==> src/rtl/uart_rx_fifo.sv <==
// uart_rx_fifo: byte FIFO behind a UART receiver, one write per RXDONE rising edge, valid/ready read side.
// Ports: CLK/RESET (sync, active-high); RXDATA/RXDONE from receiver; RDATA/RVALID/RREADY consumer
// handshake (first-word-fall-through); COUNT occupancy 0..DEPTH; FULL; OVERFLOW sticky lost-byte flag,
// cleared by OVFCLR. Define UART_RXFIFO_OVERWRITE_EN to discard the oldest byte instead of the newest when full.
module uart_rx_fifo #(
    parameter int DEPTH = 16,
    parameter int AW    = 4
) (
    input  logic          CLK,
    input  logic          RESET,
    input  logic [7:0]    RXDATA,
    input  logic          RXDONE,
    output logic [7:0]    RDATA,
    output logic          RVALID,
    input  logic          RREADY,
    output logic [AW:0]   COUNT,
    output logic          FULL,
    output logic          OVERFLOW,
    input  logic          OVFCLR
);
    logic [7:0]    mem_q [DEPTH];
    logic [AW-1:0] wr_ptr_q, wr_ptr_d, rd_ptr_q, rd_ptr_d;
    logic [AW:0]   count_q, count_d;
    logic          ovf_q, ovf_d, done_q;
    logic          wr_req, rd_fire, wr_en, rd_adv, ovf_set;

    assign RDATA    = mem_q[rd_ptr_q];
    assign COUNT    = count_q;
    assign RVALID   = count_q != '0;
    assign FULL     = count_q == (AW+1)'(DEPTH);
    assign OVERFLOW = ovf_q;

    always_comb begin
        wr_req  = RXDONE & ~done_q;
        rd_fire = RVALID & RREADY;
        ovf_set = wr_req & FULL & ~rd_fire;
`ifdef UART_RXFIFO_OVERWRITE_EN
        // A write into a full FIFO evicts the head, so the read side advances with it.
        wr_en   = wr_req;
        rd_adv  = rd_fire | ovf_set;
`else
        wr_en   = wr_req & ~ovf_set;
        rd_adv  = rd_fire;
`endif
        wr_ptr_d = wr_en  ? wr_ptr_q + AW'(1) : wr_ptr_q;
        rd_ptr_d = rd_adv ? rd_ptr_q + AW'(1) : rd_ptr_q;
        count_d  = count_q + (AW+1)'(wr_en & ~rd_adv) - (AW+1)'(rd_adv & ~wr_en);
        // Set has priority over a coincident clear.
        ovf_d    = ovf_set ? 1'b1 : (OVFCLR ? 1'b0 : ovf_q);
    end

    always_ff @(posedge CLK) begin
        if (RESET) begin
            wr_ptr_q <= '0;
            rd_ptr_q <= '0;
            count_q  <= '0;
            ovf_q    <= 1'b0;
            done_q   <= 1'b1;
        end else begin
            wr_ptr_q <= wr_ptr_d;
            rd_ptr_q <= rd_ptr_d;
            count_q  <= count_d;
            ovf_q    <= ovf_d;
            done_q   <= RXDONE;
        end
    end

    always_ff @(posedge CLK) begin
        if (!RESET && wr_en) mem_q[wr_ptr_q] <= RXDATA;
    end
endmodule

==> config.mk <==
export PLATFORM = ihp-sg13g2
export DESIGN_NAME = uart_rx_fifo
export DESIGN_NICKNAME = d
export VERILOG_FILES = /design/src/rtl/uart_rx_fifo.sv
export SDC_FILE = /design/constraint.sdc
export NUM_CORES = 1
export LEC_CHECK = 0
export BUFFER_PORTS_ARGS = -buffer_cell sg13g2_buf_2
export CAP_MARGIN = 0
export CORE_MARGIN = 20
export CORE_UTILIZATION = 55
export CTS_CLUSTER_SIZE = 8
export DETAILED_ROUTE_END_ITERATION = 12
export PLACE_DENSITY = 0.78
export SLEW_MARGIN = 20
export SYNTH_ARGS = -nofsm -noshare
export SYNTH_HDL_FRONTEND = slang
export SYNTH_SLANG_ARGS = --single-unit
==> constraint.sdc <==
create_clock -name CLK -period 1.17 [get_ports CLK]
set_input_delay 0.234 -clock CLK [delete_from_list [all_inputs] [get_ports CLK]]
set_output_delay 0.234 -clock CLK [all_outputs]
set_load 0.02 [all_outputs]
==> flow_summary.yaml, run 1 <==
status:
  outcome: "complete, but fails checks"
  violations: "fanout limit, setup timing"
logic_synthesis:
  synth.lib_cells_used.distinct: 34
  synth-compound-area-share_pct: 2.846
  synth-simple-area-share_pct: 5.932
  mapped_avg_cell_area_sq_um: 25.90
  yosys-mux-area-fraction_pct: 28.85
  xor_and_xnor_area_share_after_synthesis_pct: 0.4585
  post_syn_instances: 489
  yosysWarningCount: 1
  dominantRegCellSynth: "sg13g2_dfrbpq_1"
  synth-seq-cells: 147
  dominant_combinational_cell_family_by_area_after_synthesis: "multiplexers"
  post_synth_instance_area_sq_um: 12660
  seq_area_frac_synth_pct: 56.87
timing:
  final.setup_skew_ns: 0.003622
  drv_fanout: 1
  worst_pin_slew_ns: 0.4062
  fin_crit_sh_pct: 130.2
  setup_slack_ns: -0.3538
  final_tns_setup_ns: -2.971
  maxSlewHeadroom_pct: 83.80
  timing_max_transition_violations_final: 0
  rsz0062_at_grt: "true"
  max_clock_freq_ghz: 0.6562
  finalHoldViolCount: 0
  time_the_final_worst_path_needs_with_i_o_delays_and_setup_ns: 1.524
  final.hold.worst_slack_ns: 0.07079
  final-setup-viol-count: 10
finish:
  diodes: 0
  finish.cell_count_without_fillers: 752
  share_of_cells_above_drive_strength_1_pct: 19.15
  layout_commonest_cell: "sg13g2_tiehi"
  syn2layout_area_growth_pct: 28.01
  layout.cells.most_common_list: "147 x sg13g2_tiehi, 143 x sg13g2_dfrbpq_1, 133 x sg13g2_mux2_1"
  layout_fillers: 865
  nNetsFinal: 754
cts:
  cts.root.buffer_cell: "sg13g2_buf_8"
  tritoncts.num_buffers: 49
  insertion_delay_ns: 0.37
  clkSinkCount: 147
  cts_htree_levels: 5
  clk_pin_slew_worst_paths_ns: 0.03
  ctsLongestPathBuffers: 3
  tritoncts: "built"
power_and_ir_drop:
  combPwrFrac_pct: 15.2
  power_density_nw_per_um2: 950.6
  worst_ir_drop_vdd_mv: 14.91
  net-switching-power_uw: 2859
  total_power_uw: 15410
  p_int_uw: 12550
  power.static_leakage_uw: 0.5225
  clockPowerShare_pct: 38.0
  switching_part_of_the_total_power_pct: 18.55
  power.share.sequential_pct: 46.8
die:
  initial_util_pct: 56.81
  io_pins: 29
  fp-row-count: 39
  placeableCoreArea_sq_um: 22290
  tap-cell-count: 0
  floorplan.die_area_sq_um: 36760
  die_height_um: 191.7
  die_width_um: 191.7
worst_setup_path:
  end_kind: "primary output"
  critPathMaxFanout: 5
  timing.critical_path.cells: "buf_8, buf_1, mux4_1, a22oi_1, nand2_2, buf_2"
  r2r_cells: 7
  max_stage_delay_ns: 0.24
  critical_path_required_ns: 0.94
  worst_ep_arrival_time_ns: 1.29
  kind_of_start_point_of_the_critical_path: "register"
  critPathSlowestCell: "sg13g2_mux4_1"
  critical_path_class: "reg2out"
job:
  cap_violations: 0
detailed_routing:
  count_of_tritonroute_iterations_in_the_first_routing_pass: 4
  route.detailed.drc: 0
  routed_wirelength_um: 21950
  metal2Wirelength_um: 12230
  detailed_router_s_first_iteration_violation_count: 204
  wl_metal3_um: 9498
  metal4_length_um: 221
  via_count: 4387
  ant_nets: 0
  drt-vias-per-instance: 5.834
  routed_wire_length_per_instance_um: 29.19
place:
  routabilityCongestion: 0.5230
  place.detailed.instances: 685
  count_of_port_buffers_added_during_placement: 28
  place_hpwl_um: 15510
worst_hold_path:
  min-delay-path-class: "in2reg"
  hold-path-cell-count: 2
global_routing:
  grt_pass1_vias: 4803
  global_route.overflow_total: 0
  track_usage_pct: 8.237
  grt_antenna_before_repair: 0
  wire_length_of_the_first_global_routing_pass_um: 33810
  pin_count_of_the_biggest_net_entering_global_routing: 17
[kinds of logic (layout without fill, tap and decap cells)]
| family | count (synthesis) | in the layout |
|---|---|---|
| compound gates | 33 | 33 |
| xor+xnor | 4 | 4 |
| buf+inv | 56 | 173 |
| flops | 147 | 147 |
| mux | 166 | 166 |
| other cells | 1 | 147 |
| simple gates | 82 | 82 |
[synth_stat cells (6+ instances only)]
cell type	number	area (sq um)
sg13g2_dfrbpq_1	147	7201
sg13g2_mux2_1	133	2413
sg13g2_mux4_1	32	1219
sg13g2_buf_1	26	188.7
sg13g2_nand2_1	20	145.2
sg13g2_a22oi_1	18	195.3
sg13g2_nor2_1	13	94.35
sg13g2_nand3_1	11	99.79
sg13g2_buf_8	10	235.9
sg13g2_nor2b_1	10	90.72
sg13g2_buf_4	8	116.1
sg13g2_buf_2	7	63.50
sg13g2_a21oi_1	6	54.43
sg13g2_and2_1	6	54.43
[state kept, by name, indices dropped and copies added (netlist names), named ones only]
signal	cells
wr_ptr_q	4
mem_q	128
OVERFLOW	1
COUNT	5
rd_ptr_q	4
done_q	1
[per-stage QoR]
stage | setup WS [ns] | cell area [sq um] | util, %
floorplan | 0.007557 | 13740 | -
global placement | -0.03473 | 14320 | 64.22
detailed placement | -0.06709 | 14320 | 64.22
CTS | -0.3755 | 16070 | 72.10
global route | -0.4533 | 16210 | 72.72
finish | -0.3538 | 16210 | 72.72
[power groups by stage]
stage,sequential (uW),clock [uW],combinational (uW)
floorplan,7260,0,1270
global placement,7250,0,1740
detailed placement,7250,0,1750
CTS,7210,5910,1960
global route,7220,6170,2480
finish,7210,5860,2340
[area by class of cell]
cell class	instances	area (sq um)	share of cell area [%]
Sequential cell	147	7209	44.47
Multi-Input combinational cell	285	4879	30.10
Clock buffer	49	1504	9.279
Timing Repair Buffer	106	1453	8.966
Tie cell	147	1067	6.582
Clock inverter	13	70.76	0.4365
Inverter	5	27.22	0.1679
[critical path, delay by kind of cell, from the launching register on]
| family | cells | cell delay (ns) |
|---|---|---|
| multiplexers | 1 | 0.24 |
| flip-flops | 1 | 0.20 |
| AND/OR/NAND/NOR | 1 | 0.08 |
| AO/OA/AOI/OAI | 1 | 0.11 |
| buffers and inverters | 3 | 0.31 |
[metal layers]
layer,GRT usage (%),share of wire [%]
Metal2,20.93,56
Metal3,12.93,43
Metal4,0,1.0
Metal5,0,0
[path summary, 6_finish.rpt]
kind	startpoint	end	slack (ns)
max	register	RDATA[7]	-0.35
min	RXDONE	done_q$_SDFF_PP1_	0.07
max reg2reg	COUNT[3]$_SDFF_PP0_	rd_ptr_q[3]$_SDFFE_PP0P_	0.03
min reg2reg	mem_q[11][1]$_DFFE_PP_	mem_q[11][1]$_DFFE_PP_	0.31
[timing repair]
action,CTS,global route
setup buffers,4,2
gates resized for setup,22,22
hold buffers,0,0
pin swaps,12,8
endpoints found under the setup margin,10,148
(Power assumes the default switching activity.)
==> run 2, diff against run 1 <==
- CTS_BUF_LIST: not set -> sg13g2_buf_8
==> run 2 against run 1 <==
  * First-iteration DRC count increased by 3.9%
  * The flow still finishes with violations (fanout limit, setup timing)
  * Count of clock-buffer cells in the layout unchanged
  * Sequential share of layout area increased by 0.85 points
  * Highest routed layer unchanged
  * Flip-flop and latch count unchanged
  * Clock power decreased by 20%
  * Critical path type unchanged
  * Design area decreased by 1.9%
==> flow_summary.yaml, run 2 (same netlist as run 1, synthesis figures left out) <==
detailed_routing:
  ant_nets: 0
  wl_metal3_um: 9515
  via_count: 4339
  route.detailed.drc: 0
  detailed_router_s_first_iteration_violation_count: 212
  drt-vias-per-instance: 5.762
  metal4_length_um: 131
  metal2Wirelength_um: 12000
  routed_wirelength_um: 21650
  count_of_tritonroute_iterations_in_the_first_routing_pass: 4
  routed_wire_length_per_instance_um: 28.75
die:
  floorplan.die_area_sq_um: 36760
  io_pins: 29
  tap-cell-count: 0
  placeableCoreArea_sq_um: 22290
  die_width_um: 191.7
  die_height_um: 191.7
  fp-row-count: 39
  initial_util_pct: 56.81
timing:
  fin_crit_sh_pct: 125.5
  drv_fanout: 1
  max_clock_freq_ghz: 0.6809
  worst_pin_slew_ns: 0.3886
  time_the_final_worst_path_needs_with_i_o_delays_and_setup_ns: 1.469
  timing_max_transition_violations_final: 0
  rsz0062_at_grt: "true"
  final-setup-viol-count: 12
  maxSlewHeadroom_pct: 84.50
  finalHoldViolCount: 0
  final.setup_skew_ns: 0.007338
  setup_slack_ns: -0.2986
power_and_ir_drop:
  combPwrFrac_pct: 17.2
  power.share.sequential_pct: 50.1
  switching_part_of_the_total_power_pct: 18.76
  net-switching-power_uw: 2699
  worst_ir_drop_vdd_mv: 13.07
  p_int_uw: 11680
  power_density_nw_per_um2: 904.4
  clockPowerShare_pct: 32.7
  power.static_leakage_uw: 0.5300
worst_setup_path:
  end_kind: "primary output"
  timing.critical_path.cells: "buf_8, buf_1, mux4_1, a22oi_1, nand2_2, buf_2"
  critical_path_class: "reg2out"
  critPathSlowestCell: "sg13g2_mux4_1"
  max_stage_delay_ns: 0.24
  worst_ep_arrival_time_ns: 1.23
  kind_of_start_point_of_the_critical_path: "register"
  critPathTopFamily: "buffers and inverters"
  critPathMaxFanout: 5
  critical_path.n_buffers_inverters: 3
  critical_path_required_ns: 0.94
status:
  outcome: "complete, but fails checks"
  violations: "fanout limit, setup timing"
finish:
  diodes: 0
  layout.cells.most_common_list: "147 x sg13g2_tiehi, 144 x sg13g2_dfrbpq_1, 133 x sg13g2_mux2_1"
  share_of_cells_above_drive_strength_1_pct: 19.52
  largest_register_ff_count: 128
  layout_commonest_cell: "sg13g2_tiehi"
  seq_area_sq_um: 7207
  syn2layout_area_growth_pct: 25.59
  largest_register: "mem_q"
  finish.cell_count_without_fillers: 753
  multiInputGateArea_sq_um: 4893
  final_core_utilization_pct: 71.35
  layout_fillers: 897
  nNetsFinal: 755
cts:
  tritoncts.num_buffers: 49
  tritoncts: "built"
  insertion_delay_ns: 0.31
  clk_pin_slew_worst_paths_ns: 0.03
  cts.root.buffer_cell: "sg13g2_buf_8"
  ctsLongestPathBuffers: 3
  ctsHoldBuffers: 0
  cts_htree_levels: 5
  clkSinkCount: 147
job:
  cap_violations: 0
global_routing:
  grt_antenna_before_repair: 0
  track_usage_pct: 8.186
  grt_pass1_vias: 4789
  global_route.overflow_total: 0
  pin_count_of_the_biggest_net_entering_global_routing: 17
  wire_length_of_the_first_global_routing_pass_um: 33650
place:
  routabilityCongestion: 0.5230
  place.detailed.instances: 685
  count_of_port_buffers_added_during_placement: 28
  place_hpwl_um: 15510
worst_hold_path:
  min-delay-path-class: "in2reg"
[run 2: final cells by class]
cell class                 count  share of cell area (%)
timing repair buffer         107                   9.321
tie                          147                   6.709
clock inverter                13                  0.4450
multi-input combinational    285                   30.77
sequential                   147                   45.32
inverter                       5                  0.1711
clock buffer                  49                   7.268
[run 2: power groups by stage]
| stage | Clock (uW) | Sequential, uW | Combinational (uW) |
|---|---|---|---|
| 2_1_floorplan | 0 | 7260 | 1270 |
| 3_3_place_gp | 0 | 7250 | 1740 |
| 3_5_place_dp | 0 | 7250 | 1750 |
| 4_1_cts | 4740 | 7210 | 1990 |
| 5_1_grt | 5000 | 7220 | 2630 |
| 6_report | 4700 | 7210 | 2480 |
[run 2: final timing paths]
path	from	to	slack (ns)	cells past startpoint
worst max-delay path	register	RDATA[7]	-0.30	6
worst min-delay path	RXDONE	done_q$_SDFF_PP1_	0.13	2
worst max register to register	COUNT[2]$_SDFF_PP0_	rd_ptr_q[3]$_SDFFE_PP0P_	-0.01	7
worst min register to register	mem_q[7][1]$_DFFE_PP_	mem_q[7][1]$_DFFE_PP_	0.32	1
[run 2: metrics by stage]
stage | cell area, sq um | TNS, ns | power, uW | hold WS (ns) | worst slack, ns
after floorplan | 13740 | 0 | 8532 | 0.2879 | 0.007557
after global placement | 14320 | -0.1073 | 8989 | 0.3081 | -0.03473
after detailed placement | 14320 | -0.2960 | 9003 | 0.3093 | -0.06709
after CTS | 15710 | -2.592 | 13930 | 0.1059 | -0.3201
after global routing | 15900 | -7.969 | 14840 | 0.1141 | -0.3993
final | 15900 | -2.440 | 14380 | 0.1345 | -0.2986
[run 2: timing repair]
action	in CTS	in global routing
setup endpoints to repair	10	126
setup buffers	6	2
pin swaps	12	9
gates resized for setup	20	27
endpoints found under the hold margin	0	0
[run 2: per-layer routing]
layer | share of wire (%) | GRT usage [%] | vias to the layer above
Metal5 | 0 | 0 | -
Metal4 | 0.61 | 0 | 0
Metal3 | 44 | 12.95 | 40
Metal2 | 55 | 20.67 | 1992
Metal1 | - | - | 2307
==> run 3, diff against run 2 <==
--- a/config.mk
+++ b/config.mk
@@ -14,2 +14,3 @@
 export DETAILED_ROUTE_END_ITERATION = 12
+export MAX_ROUTING_LAYER = Metal4
 export PLACE_DENSITY = 0.78
==> constraint.sdc (replaced) <==
create_clock -name CLK -period 1.17 [get_ports CLK]
set_input_delay 0.2925 -clock CLK [delete_from_list [all_inputs] [get_ports CLK]]
set_output_delay 0.2925 -clock CLK [all_outputs]
set_load 0.02 [all_outputs]
==> run 3 against run 2 <==
  * The run still ends with fanout limit, setup timing unresolved
  * Hold slack better by 0.041 ns
  * Clock skew about the same
  * Routed wire length up 0.72%
  * Register-to-register slack worse by 0.06 ns
  * Clock power up 0.9%
  * Die area unchanged
  * Critical path depth unchanged
  * Global-route usage up 3.2 points
  * Largest cell class unchanged
  * Largest power group unchanged
==> flow_summary.yaml, run 3 (same netlist as run 1, synthesis figures left out) <==
job:
  cap_violations: 0
die:
  tap-cell-count: 0
  io_pins: 29
  die_height_um: 191.7
  die_width_um: 191.7
  fp-row-count: 39
  placeableCoreArea_sq_um: 22290
  floorplan.die_area_sq_um: 36760
  initial_util_pct: 56.81
place:
  place.detailed.instances: 693
  routabilityCongestion: 0.6350
  count_of_port_buffers_added_during_placement: 28
  place_hpwl_um: 15720
  placedInstanceArea_sq_um: 14360
cts:
  insertion_delay_ns: 0.31
  clk_pin_slew_worst_paths_ns: 0.03
  cts.root.buffer_cell: "sg13g2_buf_8"
  ctsHoldBuffers: 0
  tritoncts.num_buffers: 49
  cts_htree_levels: 5
  ctsLongestPathBuffers: 3
  clkSinkCount: 147
  tritoncts: "built"
timing:
  final.setup_skew_ns: 0.007416
  final-setup-viol-count: 78
  max_clock_freq_ghz: 0.6396
  timing_max_transition_violations_final: 0
  finalHoldViolCount: 0
  fin_crit_sh_pct: 133.6
  rsz0062_at_grt: "true"
  worst_pin_slew_ns: 0.2846
  setup_slack_ns: -0.3936
  maxSlewHeadroom_pct: 88.65
  time_the_final_worst_path_needs_with_i_o_delays_and_setup_ns: 1.564
  drv_fanout: 1
global_routing:
  global_route.overflow_total: 0
  pin_count_of_the_biggest_net_entering_global_routing: 17
  wire_length_of_the_first_global_routing_pass_um: 34190
  grt_antenna_before_repair: 0
  grt_pass1_vias: 4844
  track_usage_pct: 11.39
finish:
  largest_register: "mem_q"
  finish.cell_count_without_fillers: 765
  layout_commonest_cell: "sg13g2_tiehi"
  share_of_cells_above_drive_strength_1_pct: 18.56
  syn2layout_area_growth_pct: 26.59
  final_core_utilization_pct: 71.92
  layout_fillers: 885
  layout.cells.most_common_list: "147 x sg13g2_tiehi, 145 x sg13g2_dfrbpq_1, 133 x sg13g2_mux2_1"
  largest_register_ff_count: 128
  postLayoutCellArea_sq_um: 16030
  nNetsFinal: 767
  diodes: 0
power_and_ir_drop:
  power_density_nw_per_um2: 897.7
  power.static_leakage_uw: 0.5272
  worst_ir_drop_vdd_mv: 8.980
worst_setup_path:
  worst_ep_arrival_time_ns: 1.27
  critPathMaxFanout: 8
  critical_path_class: "reg2out"
  critical_path_required_ns: 0.88
  end_kind: "primary output"
  kind_of_start_point_of_the_critical_path: "register"
detailed_routing:
  routed_wirelength_um: 21800
  drt-vias-per-instance: 5.773
  route.detailed.drc: 0
  count_of_tritonroute_iterations_in_the_first_routing_pass: 4
  via_count: 4416
  detailed_router_s_first_iteration_violation_count: 194
  routed_wire_length_per_instance_um: 28.50
  ant_nets: 0
status:
  outcome: "complete, but fails checks"
  violations: "fanout limit, setup timing"
worst_hold_path:
  min-delay-path-class: "in2reg"
[run 3: path summary, 6_finish.rpt]
path | startpoint | to | slack, ns | cells past startpoint
max | register | RDATA[0] | -0.39 | 6
min | RXDONE | done_q$_SDFF_PP1_ | 0.18 | 2
min reg2reg | mem_q[4][4]$_DFFE_PP_ | mem_q[4][4]$_DFFE_PP_ | 0.31 | 1
max reg2reg | COUNT[0]$_SDFF_PP0_ | mem_q[10][2]$_DFFE_PP_ | -0.07 | 9
[run 3: cell type report]
cell class | instances | area [sq um] | share of cell area, %
clock buffer | 49 | 1156 | 7.210
multi-input combinational | 285 | 4866 | 30.36
tie | 147 | 1067 | 6.655
inverter | 5 | 27.22 | 0.1698
timing repair buffer | 119 | 1638 | 10.22
clock inverter | 13 | 70.76 | 0.4414
sequential | 147 | 7205 | 44.95
[run 3: what timing repair did]
action	in CTS	in global routing
resized for setup	24	22
setup buffers	10	3
pin swaps	10	14
gates cloned	0	0
endpoints found under the setup margin	10	145
[run 3: stage by stage]
| stage | power [uW] | hold slack (ns) | worst slack, ns | TNS, ns |
|---|---|---|---|---|
| 2_1_floorplan | 8545 | 0.2879 | 0.0004371 | 0 |
| 3_3_place_gp | 9042 | 0.3023 | -0.06915 | -2.935 |
| 3_5_place_dp | 9103 | 0.3094 | -0.09815 | -5.681 |
| 4_1_cts | 14180 | 0.1609 | -0.4084 | -10.12 |
| 5_1_grt | 14810 | 0.1659 | -0.4650 | -12.42 |
| 6_report | 14390 | 0.1752 | -0.3936 | -5.496 |
[run 3: where the power goes]
group	switching, uW	internal (uW)	total (uW)
logic	997	1450	2450
registers	90.7	7110	7200
clock network	1650	3090	4740
total	2740	11700	14400
[run 3: worst max-delay path, cell delays in order (launching register included)]
cell             delay, ns
sg13g2_dfrbpq_1       0.19
sg13g2_buf_8          0.12
sg13g2_buf_8          0.09
sg13g2_mux4_1         0.22
sg13g2_a22oi_1        0.14
sg13g2_nand2_1        0.11
sg13g2_buf_2          0.12
[run 3: layer usage]
layer / up-vias / share of wire [%] / GRT usage [%] / routed length [um]
Metal5: - / 0 / - / 0
Metal1: 2321 / - / - / -
Metal4: 0 / 0.61 / 0 / 133
Metal3: 42 / 41 / 12.33 / 9032
Metal2: 2053 / 58 / 21.57 / 12630
